`src/rtl/flag_branch_unit.sv`:
```
// rtl/flag_branch_unit.sv - EX/MEM pipeline register with NVZ flag commit and branch resolution
module flag_branch_unit (
    input  logic        clk,
    input  logic        rst,
    input  logic        stall,
    input  logic        flush,
    input  logic        ex_valid,
    input  logic [3:0]  alu_op,
    input  logic [15:0] alu_result,
    input  logic [2:0]  alu_flags,
    input  logic        is_branch,
    input  logic [2:0]  cond,
    input  logic [15:0] branch_target,
    input  logic        reg_wr_en,
    input  logic        mem_rd,
    input  logic        mem_wr,
    input  logic [3:0]  dst_reg,
    input  logic [15:0] store_data,
    output logic        mem_valid,
    output logic        mem_reg_wr_en,
    output logic        mem_rd_q,
    output logic        mem_wr_q,
    output logic [15:0] mem_alu_result,
    output logic [15:0] mem_store_data,
    output logic [3:0]  mem_dst_reg,
    output logic [2:0]  flags_q,
    output logic        branch_taken,
    output logic [15:0] branch_pc
);

    localparam logic [3:0] OP_ADD = 4'b0000;
    localparam logic [3:0] OP_SUB = 4'b0010;
    localparam logic [3:0] OP_AND = 4'b0011;
    localparam logic [3:0] OP_SRA = 4'b0111;

    logic        r_mem_valid;
    logic        r_mem_reg_wr_en;
    logic        r_mem_rd_q;
    logic        r_mem_wr_q;
    logic [15:0] r_mem_alu_result;
    logic [15:0] r_mem_store_data;
    logic [3:0]  r_mem_dst_reg;
    logic [2:0]  r_flags;
    logic        r_branch_taken;
    logic [15:0] r_branch_pc;

    logic        w_n;
    logic        w_v;
    logic        w_z;
    logic        w_cond_true;
    logic        w_bubble;
    logic [2:0]  w_flags_next;

    assign w_n = r_flags[2];
    assign w_v = r_flags[1];
    assign w_z = r_flags[0];

    // Flush wins over stall, so a flushed stalled slot still becomes a bubble.
    assign w_bubble = flush | (~stall & ~ex_valid);

    always_comb begin
        w_cond_true = 1'b0;
        case (cond)
            3'b000:  w_cond_true = ~w_z;
            3'b001:  w_cond_true = w_z;
            3'b010:  w_cond_true = ~w_z & ~w_n;
            3'b011:  w_cond_true = w_n;
            3'b100:  w_cond_true = w_z | ~w_n;
            3'b101:  w_cond_true = w_n | w_z;
            3'b110:  w_cond_true = w_v;
            default: w_cond_true = 1'b1;
        endcase
    end

    always_comb begin
        w_flags_next = r_flags;
        if (!is_branch) begin
            if (alu_op == OP_ADD || alu_op == OP_SUB) begin
                w_flags_next = alu_flags;
            end else if (alu_op >= OP_AND && alu_op <= OP_SRA) begin
                w_flags_next[0] = alu_flags[0];
            end
        end
    end

    always_ff @(posedge clk) begin
        if (rst) begin
            r_mem_valid      <= 1'b0;
            r_mem_reg_wr_en  <= 1'b0;
            r_mem_rd_q       <= 1'b0;
            r_mem_wr_q       <= 1'b0;
            r_mem_alu_result <= 16'h0000;
            r_mem_store_data <= 16'h0000;
            r_mem_dst_reg    <= 4'h0;
            r_flags          <= 3'b000;
            r_branch_taken   <= 1'b0;
            r_branch_pc      <= 16'h0000;
        end else if (w_bubble) begin
            r_mem_valid     <= 1'b0;
            r_mem_reg_wr_en <= 1'b0;
            r_mem_rd_q      <= 1'b0;
            r_mem_wr_q      <= 1'b0;
            r_branch_taken  <= 1'b0;
        end else if (stall) begin
            r_branch_taken <= 1'b0;
        end else begin
            r_mem_valid      <= 1'b1;
            r_mem_reg_wr_en  <= reg_wr_en;
            r_mem_rd_q       <= mem_rd;
            r_mem_wr_q       <= mem_wr;
            r_mem_alu_result <= alu_result;
            r_mem_store_data <= store_data;
            r_mem_dst_reg    <= dst_reg;
            r_flags          <= w_flags_next;
            r_branch_taken   <= is_branch & w_cond_true;
            if (is_branch && w_cond_true) begin
                r_branch_pc <= branch_target;
            end
        end
    end

    assign mem_valid      = r_mem_valid;
    assign mem_reg_wr_en  = r_mem_reg_wr_en;
    assign mem_rd_q       = r_mem_rd_q;
    assign mem_wr_q       = r_mem_wr_q;
    assign mem_alu_result = r_mem_alu_result;
    assign mem_store_data = r_mem_store_data;
    assign mem_dst_reg    = r_mem_dst_reg;
    assign flags_q        = r_flags;
    assign branch_taken   = r_branch_taken;
    assign branch_pc      = r_branch_pc;

endmodule

```
`config.mk`:
```
export PLATFORM = ihp-sg13g2
export DESIGN_NAME = flag_branch_unit
export DESIGN_NICKNAME = d
export VERILOG_FILES = /design/src/rtl/flag_branch_unit.sv
export SDC_FILE = /design/constraint.sdc
export NUM_CORES = 1
export LEC_CHECK = 0
export BUFFER_PORTS_ARGS = -buffer_cell sg13g2_buf_2
export CORE_MARGIN = 22
export CORE_UTILIZATION = 30
export DETAILED_ROUTE_END_ITERATION = 7
export PLACE_DENSITY_LB_ADDON = 0.05
export SLEW_MARGIN = 5
export SYNTH_ARGS = -nofsm -noshare
export SYNTH_HDL_FRONTEND = slang
export SYNTH_SLANG_ARGS = --single-unit
export TNS_END_PERCENT = 10
```
`constraint.sdc`:
```
create_clock -name clk -period 2.42 [get_ports clk]
set_clock_uncertainty 0.05 [all_clocks]
set_input_delay 0.726 -clock clk [delete_from_list [all_inputs] [get_ports clk]]
set_output_delay 0.726 -clock clk [all_outputs]
set_load 0.02 [all_outputs]
```
## Word level (Yosys, flattened, before mapping)

Cells that the tools add are included.

| storage, ports and cells | value |
|---|---|
| bits in registers | 60 |
| bits of input ports | 71 |
| output and inout bits | 60 |
| word-level logic and storage cells | 47 |

| operators by class | value |
|---|---|
| magnitude comparators | 2 |
| eq/ne operators | 7 |
| multiplexer cells | 3 |
| bitwise logic cells | 12 |
| reduce and logical (&&, ||, !) cells | 12 |

Operators by type and width:

| operator | number |
|---|---|
| $eq 3x3->1 const B | 3 |
| $reduce_and 4->1 | 2 |
| $pmux 1 s7 | 1 |
| $eq 3x2->1 const B | 2 |
| $not 1->1 | 6 |
| $eq 4x2->1 const B | 1 |
| $ge 4x2->1 const B | 1 |
| $le 4x3->1 const B | 1 |
| $logic_not 4->1 | 1 |
| $and 1x1->1 | 3 |
| $eq 3x1->1 const B | 1 |
| $logic_not 3->1 | 1 |
| $or 1x1->1 | 3 |
| $reduce_and 3->1 | 1 |
| $reduce_or 3->1 | 1 |
| $logic_and 1x1->1 | 2 |
| $mux 1 | 2 |
| $reduce_and 2->1 | 1 |
| $reduce_bool 2->1 | 1 |
| $reduce_or 2->1 | 1 |
| $logic_or 1x1->1 | 1 |

## Logic depth before layout (Yosys ltp)

Gate-level depths: netlist of run 1.

| logic depth | value |
|---|---|
| word-level depth | 5 |
| gate-level depth with buffers | 7 |
| mapped depth without buffers | 5 |

## Worst setup path after synthesis of run 1

OpenSTA, ideal clock, no wires.

| timing | value |
|---|---|
| path kind | input-to-reg |
| start point | input stall |
| end point | register r_branch_pc[15] (netlist: branch_pc[15]) |
| library setup time | 122 ps |
| arrival time | 1590 ps |
| data required time | 2248 ps |
| path slack | 659 ps |
| stages on the path | 7 |
| buffers on the path | 2 |
| path through | nand2b_2 > nor2_2 > buf_8 > nand2_2 > nor3_2 > buf_8 > mux2_1 |

| on the way | value |
|---|---|
| word-level cells in the longest chain between the ends | 5 |

Ends and longest elaborated chain:

| what | RTL line | source |
|---|---|---|
| start: declaration | 5 | `input logic stall,` |
| $not 1->1 (no source line) (*) | - |  |
| $and 1x1->1 | 59 | `assign w_bubble = flush \| (~stall & ~ex_valid);` |
| $or 1x1->1 | 59 |  |
| $not 1->1 (no source line) | - |  |
| $reduce_and 3->1 (no source line) (*) | - |  |
| end signal: assignment | 117 | `r_branch_pc <= branch_target;` |
| end: declaration | 45 | `logic [15:0] r_branch_pc;` |

Mark *: on every way between the ends. The rest lies on a longest branch, timed or not.
A chain may end at the register's enable or synchronous reset.

## Worst setup path in the final report of run 1

| timing | value |
|---|---|
| start point | input stall |
| end point | register r_branch_pc[4] (netlist: branch_pc[4]) |

Same word-level chain as after synthesis.

==> out/results.tsv, run 1 <==
stage	metric	value	unit
cells_and_area	area delta synth->final	41.2	%
power	Clock power frac	0.341	
sta	fin crit share	0.677	
placed_design	GPL Wtd Cong	0.523	
global_route	pin count of the biggest net entering global routing	17	
floorplan	tap cells	0	
worst_setup_path	critical path class	in2reg	
global_route	vias in the first global route	2553	
synth	area share of xor/xnor cells in the synthesized design	0	
floorplan	Die Area	29700	um2
cells_and_area	# nets final	562	
drt	Pre-antenna DRT Iters	4	
sta	max-fanout violation count	1	
clock_tree	# hold bufs at CTS	0	
global_route	global-route wire length before repair	17600	um
synth	Yosys warning count	1	
drt	Wirelength per Cell	24.4	um
flow_run	max_cap viols	0	
clock_tree	Longest Clk Path Bufs	2	
global_route	antenna violations before repair	0	
global_route	GRT Util Overall	0.0566	
drt	number of DRC markers in iteration 0	51	
synth	average size of a mapped cell	17.8	um2
power	Pleak	594	nW
cells_and_area	share of post-route cells with drive strength above 1	0.308	
synth	synthesized area	4940	um2
drt	via density per instance	4.57	
sta	fmax	0.610	GHz
synth	dominant cell by count in the synthesized netlist	nand2_1	
clock_tree	worst skew pair latency	0.33	ns
clock_tree	post-cts resize count	0	
floorplan	die width	172	um
clock_tree	clk root buf	buf_4	
synth	post-synthesis compound-gate area fraction	0.0867	
synth	Synth Instances	277	
clock_tree	Reg clk slew, reported paths	0.03	ns
floorplan	Starting Density	0.309	
drt	ANT nets after route	0	
synth	#FFs+latches synth	60	
cells_and_area	Multi-input gate area	1820	um2
cells_and_area	register area	2940	um2
sta	fin crit period	1.64	ns
power	Seq pwr share	0.596	
placed_design	Cells after DPL	472	
worst_setup_path	CP Capture Type	flop	
placed_design	placed inst area	6560	um2
sta	Slew @ Worst Pin	0.347	ns
placed_design	HPWL Detailed	9970	um
worst_setup_path	required time of the critical path	2.58	ns
global_route	gr ovfl total	0	
power	Total Power	2.32	mW
floorplan	core area	16000	um2
power	Comb pwr share	0.063	
worst_setup_path	CP startpoint kind	input pin	
synth	post-synthesis simple-gate area fraction	0.219	
cells_and_area	Non-Filler Instances	493	
placed_design	Port Buffers	130	
floorplan	die height	172	um
power	Sw Ratio	0.161	
drt	Remaining DRCs	0	
sta	unrepaired setup endpoints after global routing	no	
clock_tree	CTS tree	built	
sta	final setup vio count	0	
power	NetSw	0.372	mW
synth	synth unique cells	20	
sta	Rel. slew slack	0.862	
drt	Total Wirelength	12000	um
floorplan	I/O pin count	131	
sta	setup_tns	0	ns
clock_tree	Setup Buffers After CTS	0	
synth	Yosys top cell area share	0.595	
power	PD cells	332	nW/um2
power	VDD IR max	10600	uV
drt	vias after detailed routing	2255	
clock_tree	Num CTS Buffers	17	
synth	Yosys top cell by area	dfrbpq_1	
cells_and_area	post-route cell area	6970	um2
cells_and_area	ant diodes	0	
clock_tree	clock sinks	60	
outcome	failing checks	max-fanout violations	
worst_hold_path	worst min path class	reg2reg	
cells_and_area	fillcell total	1021	
synth	sequential fraction of the synthesis area	0.595	
sta	max-slew violations	0	
worst_setup_path	Arrival @ worst endpoint	1.80	ns
power	Pint	1.94	mW
outcome	outcome	finished, violations left	
synth	synth top area cells	dfrbpq_1 (60%), nand2_1 (11%), a21oi_1 (7.4%)	
clock_tree	H-tree levels	4	
worst_setup_path	worst-path maximum fanout	8	
sta	final hold viol count	0	
floorplan	FP Rows	33	
sta	final hold slack	0.246	ns
synth	mux cell area share after synthesis	0.0625	
synth	commonest cells in the netlist	nand2_1 (76), dfrbpq_1 (60), a21oi_1 (40), nor2b_1 (40), mux2_1 (17)	
synth	main combinational cell family by area after synthesis	simple AND/OR/NAND/NOR gates	
synth	Top FF cell, synth	dfrbpq_1	
-- cells in the final DEF, fill, tap and decap left out --
cell type and count:
nor2b_1 40, and2_1 1, nor2_2 1, nand2_1 76
mux2_1 17, buf_1 22, or2_1 3, a21oi_1 40
nand2b_2 1, nand2_2 1, nor4_1 2, tiehi 60
dfrbpq_1 60, nor2_1 4, a22oi_1 6, inv_1 7
nor3_2 1, buf_4 1, buf_2 131, nor3_1 1
nand2b_1 2, buf_8 16
-- final cells by class --
class                      count  share of cell area
sequential                    60               0.422
clock inverter                 4             0.00312
multi-input combinational    196               0.261
tie                           60              0.0625
inverter                       3             0.00234
clock buffer                  17              0.0562
timing repair buffer         153               0.193
-- per-stage QoR --
step	setup slack [ns]	utilization
2_1_floorplan	0.659	-
3_3_place_gp	0.413	0.410
3_5_place_dp	0.402	0.410
4_1_cts	0.751	0.436
5_1_grt	0.682	0.436
6_report	0.781	0.436
-- layer usage --
metal,up-vias,wire length (um),GRT usage,part of all wire
Metal1,1322,-,-,-
Metal2,919,6570,0.138,0.55
Metal3,14,5280,0.0912,0.44
Metal4,0,154,0.00235,0.013
Metal5,-,0,0,0
-- power groups by stage --
stage / Clock (mW) / Sequential [mW] / Combinational (mW)
floorplan: 0 / 1.41 / 0.0606
global placement: 0 / 1.39 / 0.148
detailed placement: 0 / 1.39 / 0.148
CTS: 0.816 / 1.38 / 0.149
global route: 0.851 / 1.38 / 0.164
finish: 0.789 / 1.38 / 0.146
-- critical path, stage by stage --
cell and delay, ns:
buf_2 0.09, nand2b_2 0.13, nor2_2 0.12, nand2_2 0.07, nor3_2 0.24, buf_2 0.23
mux2_1 0.18
-- worst paths after layout --
check                           cells past startpoint  slack (ns)              start           endpoint
worst max register to register                      6        1.09         flags_q[2]       branch_pc[4]
worst max-delay path                                7        0.78              stall       branch_pc[4]
worst min-delay path                                2        0.25  mem_store_data[0]  mem_store_data[0]
worst min register to register                      2        0.25  mem_store_data[0]  mem_store_data[0]
-- cell families after synthesis --
family                 Yosys count
AOI/OAI and AO/OA               46
buffers and inverters           20
DFF                             60
muxes                           17
other                            1
and+or+nand+nor                133
(Power assumes the default switching activity.)
==> run 2: changes to the inputs <==
==> constraint.sdc (replaced) <==
create_clock -name clk -period 1.6 [get_ports clk]
set_clock_uncertainty 0.05 [all_clocks]
set_input_delay 0.48 -clock clk [delete_from_list [all_inputs] [get_ports clk]]
set_output_delay 0.48 -clock clk [all_outputs]
set_load 0.02 [all_outputs]
==> out/results.tsv, run 2 (synthesis gave the netlist of run 1 again) <==
stage	metric	value	unit	change
sta	Rel. slew slack	0.925		was 0.862
cells_and_area	commonest non-fill, non-tap cell in the layout	buf_2		unchanged
placed_design	GPL Wtd Cong	0.519		was 0.523
drt	via density per instance	4.61		was 4.57
worst_setup_path	crit path cell chain	buf_2		was buf_2 > nand2b_2 > nor2_2 > nand2_2 > nor3_2 > buf_2 > mux2_1
clock_tree	Setup Buffers After CTS	0		unchanged
worst_setup_path	CP startpoint kind	flop		was input pin
global_route	gr ovfl total	0		unchanged
worst_setup_path	worst-path maximum fanout	6		was 8
sta	max-fanout violation count	1		unchanged
sta	setup_tns	0	ns	unchanged
worst_setup_path	R2R cell count	7		was 6
flow_run	max_cap viols	0		unchanged
sta	unrepaired setup endpoints after global routing	no		unchanged
worst_setup_path	CP Capture Type	primary output		was flop
worst_setup_path	Reg2Reg Setup Slack	0.46	ns	was 1.09 ns
drt	Pre-antenna DRT Iters	4		unchanged
clock_tree	Num CTS Buffers	17		unchanged
global_route	vias in the first global route	2542		was 2553
outcome	failing checks	max-fanout violations		unchanged
global_route	GRT Util Overall	0.0571		was 0.0566
cells_and_area	most frequent cells in the layout	buf_2 (131), nand2_1 (76), dfrbpq_1 (60), tiehi (60)		unchanged
worst_setup_path	CP max stage delay	0.23	ns	was 0.24 ns
power	VDD IR max	18600	uV	was 10600 uV
clock_tree	# hold bufs at CTS	0		unchanged
drt	Total Wirelength	12100	um	was 12000 um
worst_setup_path	Arrival @ worst endpoint	0.70	ns	was 1.80 ns
worst_setup_path	required time of the critical path	1.07	ns	was 2.58 ns
drt	DRT Metal2 WL	6700	um	was 6570 um
worst_setup_path	top cell family by delay on the critical path	flip-flops		was simple AND/OR/NAND/NOR gates
sta	Slew @ Worst Pin	0.188	ns	was 0.347 ns
worst_setup_path	Worst Setup SP	flags_q[2]		was stall
sta	fmax	0.816	GHz	
worst_setup_path	Reg-to-Reg Start	flags_q[2]		unchanged
clock_tree	post-cts resize count	0		unchanged
sta	fin crit share	0.766		
worst_setup_path	Reg-to-Reg End	branch_pc[9]		was branch_pc[4]
floorplan	die height	172	um	unchanged
worst_setup_path	slowest CP cell	dfrbpq_1		was nor3_2
floorplan	die width	172	um	unchanged
drt	Remaining DRCs	0		unchanged
floorplan	core area	16000	um2	unchanged
floorplan	FP Rows	33		unchanged
drt	Wirelength per Cell	24.2	um	was 24.4 um
clock_tree	clk root buf	buf_4		unchanged
cells_and_area	area delta synth->final	42.7	%	was 41.2%
placed_design	HPWL Detailed	9940	um	was 9970 um
cells_and_area	share of post-route cells with drive strength above 1	0.311		was 0.308
global_route	global-route wire length before repair	17800	um	was 17600 um
clock_tree	H-tree levels	4		unchanged
sta	final setup vio count	0		unchanged
sta	fin crit period	1.23	ns	
power	Pleak	585	nW	was 594 nW
worst_setup_path	Critical Path Stages	1		was 7
drt	ANT nets after route	0		unchanged
power	PD cells	499	nW/um2	was 332 nW/um2
global_route	pin count of the biggest net entering global routing	17		unchanged
floorplan	Starting Density	0.309		unchanged
outcome	outcome	finished, violations left		unchanged
floorplan	tap cells	0		unchanged
power	Total Power	3.52	mW	was 2.32 mW
clock_tree	Reg clk slew, reported paths	0.03	ns	about the same
sta	final hold viol count	0		unchanged
drt	DR WL Metal3	5350	um	was 5280 um
worst_setup_path	Worst Path Buf+Inv	1		was 2
cells_and_area	# nets final	567		was 562
worst_hold_path	worst min path class	reg2reg		unchanged
worst_setup_path	critical path endpoint	flags_q[2]		was branch_pc[4]
clock_tree	Longest Clk Path Bufs	2		unchanged
placed_design	Port Buffers	130		unchanged
drt	Metal4 wire length	22	um	was 154 um
clock_tree	worst skew pair latency	0.33	ns	about the same
cells_and_area	ant diodes	0		unchanged
sta	max-slew violations	0		unchanged
floorplan	I/O pin count	131		unchanged
drt	number of DRC markers in iteration 0	58		was 51
cells_and_area	Core Util, Final	0.441		was 0.436
worst_setup_path	critical path class	reg2out		was in2reg
clock_tree	CTS tree	built		unchanged
drt	vias after detailed routing	2298		was 2255
global_route	antenna violations before repair	0		unchanged
floorplan	Die Area	29700	um2	unchanged
clock_tree	clock sinks	60		unchanged
==> run 2: cell count changes in the layout (fill, tap and decap cells not counted) <==
cell / change
buf_4: +1
buf_8: +2
buf_1: +2
==> run 2: worst min path at each step <==
stage	startpoint	to	slack (ns)	depth (start not counted)
after CTS	mem_alu_result[13]	mem_alu_result[13]	0.25	2
final	mem_store_data[0]	mem_store_data[0]	0.25	2
after global routing	store_data[15]	mem_store_data[15]	0.23	3
after global placement	mem_alu_result[11]	mem_alu_result[11]	0.23	2
after detailed placement	mem_dst_reg[1]	mem_dst_reg[1]	0.24	2
after floorplan	mem_valid	mem_valid	0.29	2
==> run 2: per-stage QoR <==
stage | instance area [um2] | hold WS, ns | setup WS [ns] | std cells
after floorplan | 5370 | 0.286 | 0.0846 | 336
after global placement | 6630 | 0.235 | 0.112 | 477
after detailed placement | 6630 | 0.239 | 0.100 | 477
after CTS | 7050 | 0.248 | 0.351 | 498
after global routing | 7050 | 0.235 | 0.315 | 498
final | 7050 | 0.246 | 0.374 | 498
==> run 2: where the power goes <==
part,switching [mW],internal (mW),total (mW)
clock,0.446,0.759,1.21
combinational,0.118,0.107,0.225
sequential,0.0108,2.08,2.09
==> run 2: area by class of cell <==
| cell class | count | area [um2] |
|---|---|---|
| inverters | 3 | 16.3 |
| clock inverters | 4 | 21.8 |
| flip-flops and latches | 60 | 2940 |
| fillers | 1032 | 8940 |
| tie cells | 60 | 435 |
| repair buffers | 158 | 1420 |
| clock buffers | 17 | 392 |
| multi-input cells | 196 | 1820 |
==> run 2: metal layers <==
layer	up-vias	share of wire	GRT usage
Metal4	0	0.0018	0
Metal1	1326	-	-
Metal3	4	0.44	0.0924
Metal5	-	0	0
Metal2	968	0.56	0.142
==> run 3: changes to the inputs <==
==> constraint.sdc (replaced) <==
create_clock -name clk -period 1 [get_ports clk]
set_clock_uncertainty 0.05 [all_clocks]
set_input_delay 0.3 -clock clk [delete_from_list [all_inputs] [get_ports clk]]
set_output_delay 0.3 -clock clk [all_outputs]
set_load 0.02 [all_outputs]
==> out/results.tsv, run 3 (synthesis gave the netlist of run 1 again) <==
stage	metric	value	unit	change
worst_setup_path	CP startpoint kind	flop		unchanged
cells_and_area	most frequent cells in the layout	buf_2 (112), nand2_1 (75), tiehi (60)		was buf_2 (131), nand2_1 (76), dfrbpq_1 (60), tiehi (60)
global_route	global-route wire length before repair	17900	um	was 17800 um
worst_setup_path	top cell family by delay on the critical path	flip-flops		unchanged
worst_setup_path	worst-path maximum fanout	5		was 6
floorplan	Die Area	29700	um2	unchanged
drt	number of DRC markers in iteration 0	84		was 58
clock_tree	worst skew pair latency	0.33	ns	about the same
sta	fin crit period	1.06	ns	
global_route	vias in the first global route	2648		was 2542
sta	Slew @ Worst Pin	0.192	ns	was 0.188 ns
placed_design	Port Buffers	130		unchanged
drt	vias after detailed routing	2364		was 2298
worst_setup_path	Arrival @ worst endpoint	0.71	ns	was 0.70 ns
drt	Total Wirelength	12100	um	about the same
clock_tree	CTS tree	built		unchanged
worst_setup_path	Worst Path Buf+Inv	2		was 1
sta	max-slew violations	0		unchanged
drt	via density per instance	4.55		was 4.61
sta	unrepaired setup endpoints after global routing	yes		was no
floorplan	die height	172	um	unchanged
placed_design	HPWL Detailed	9890	um	was 9940 um
sta	final setup vio count	18		was 0
cells_and_area	ant diodes	0		unchanged
outcome	failing checks	max-fanout violations, negative setup slack		was max-fanout violations
cells_and_area	# nets final	588		was 567
worst_setup_path	slowest CP cell	dfrbpq_2		was dfrbpq_1
clock_tree	Longest Clk Path Bufs	2		unchanged
clock_tree	clk root buf	buf_4		unchanged
cells_and_area	post-route cell area	7790	um2	was 7050 um2
worst_setup_path	required time of the critical path	0.65	ns	was 1.07 ns
cells_and_area	fillcell total	984		was 1032
floorplan	die width	172	um	unchanged
placed_design	GPL Wtd Cong	0.530		was 0.519
drt	ANT nets after route	0		unchanged
clock_tree	Reg clk slew, reported paths	0.03	ns	about the same
sta	post-route setup slack	-0.0575	ns	was 0.374 ns
drt	Pre-antenna DRT Iters	4		unchanged
sta	fmax	0.946	GHz	
sta	Rel. slew slack	0.923		was 0.925
global_route	GRT Util Overall	0.0571		about the same
sta	max-fanout violation count	1		unchanged
drt	Wirelength per Cell	23.4	um	was 24.2 um
floorplan	tap cells	0		unchanged
power	PD cells	733	nW/um2	was 499 nW/um2
sta	fin crit share	1.06		
sta	final hold viol count	0		unchanged
global_route	antenna violations before repair	0		unchanged
outcome	outcome	finished, violations left		unchanged
cells_and_area	share of post-route cells with drive strength above 1	0.376		was 0.311
drt	Remaining DRCs	0		unchanged
sta	final hold slack	0.0833	ns	was 0.246 ns
floorplan	Starting Density	0.309		unchanged
clock_tree	clock sinks	60		unchanged
placed_design	placed inst area	6880	um2	was 6630 um2
worst_setup_path	CP Capture Type	primary output		unchanged
global_route	gr ovfl total	0		unchanged
power	VDD IR max	10300	uV	was 18600 uV
worst_setup_path	CP max stage delay	0.21	ns	was 0.23 ns
clock_tree	H-tree levels	4		unchanged
global_route	pin count of the biggest net entering global routing	17		unchanged
floorplan	FP Rows	33		unchanged
cells_and_area	commonest non-fill, non-tap cell in the layout	buf_2		unchanged
floorplan	I/O pin count	131		unchanged
floorplan	core area	16000	um2	unchanged
cells_and_area	area delta synth->final	57.7	%	was 42.7%
worst_hold_path	worst min path class	in2reg		was reg2reg
flow_run	max_cap viols	0		unchanged
worst_setup_path	critical path class	reg2out		unchanged
power	Pleak	562	nW	was 585 nW
clock_tree	Num CTS Buffers	17		unchanged
worst_setup_path	crit path cell chain	buf_2 > buf_8		was buf_2
==> run 3: final timing paths <==
| kind | startpoint | to | slack (ns) | cells past startpoint |
|---|---|---|---|---|
| min reg2reg | mem_alu_result[13] | mem_alu_result[13] | 0.24 | 2 |
| max reg2reg | flags_q[2] | branch_pc[5] | -0.05 | 7 |
| min | store_data[12] | mem_store_data[12] | 0.08 | 3 |
| max | flags_q[2] | flags_q[2] | -0.06 | 2 |
==> run 3: routing by layer <==
metal / vias to the layer above / part of all wire / wire length (um) / track usage
Metal1: 1374 / - / - / -
Metal4: 0 / 0.0059 / 71 / 0.00110
Metal3: 4 / 0.43 / 5260 / 0.0905
Metal2: 986 / 0.56 / 6800 / 0.143
Metal5: - / 0 / 0 / 0
==> run 3: tightest hold or removal path, stage by stage <==
cell and delay (ns):
buf_2 0.06, nand2_1 0.03, a21oi_1 0.05
==> run 3: where the power goes <==
group | total [mW] | switching (mW) | internal [mW]
sequential | 3.35 | 0.0224 | 3.33
combinational | 0.431 | 0.197 | 0.234
clock | 1.92 | 0.707 | 1.22
total | 5.71 | 0.926 | 4.78
==> run 3: timing repair <==
action,in CTS,in global routing
hold buffers,0,0
setup buffers,3,0
gates resized for setup,12,45
endpoints found under the setup margin,25,76
pin swaps,2,3
==> run 3: stage by stage <==
stage	setup TNS [ns]	setup slack (ns)	util	instances	total power, mW
after global routing	-3.15	-0.120	0.487	519	5.93
final	-0.823	-0.0575	0.487	519	5.71
after global placement	-13.40	-0.300	0.431	495	3.77
after floorplan	-7.89	-0.335	-	336	3.55
after detailed placement	-13.87	-0.311	0.431	495	3.77
after CTS	-1.08	-0.0698	0.464	519	5.73
==> run 3: layout make-up <==
type / count / area [um2] / area share
sequential: 60 / 2980 / 0.383
timing repair buffer: 179 / 2120 / 0.272
multi-input combinational: 196 / 1830 / 0.234
tie: 60 / 435 / 0.0559
clock buffer: 17 / 392 / 0.0503
clock inverter: 4 / 21.8 / 0.00280
inverter: 3 / 16.3 / 0.00210
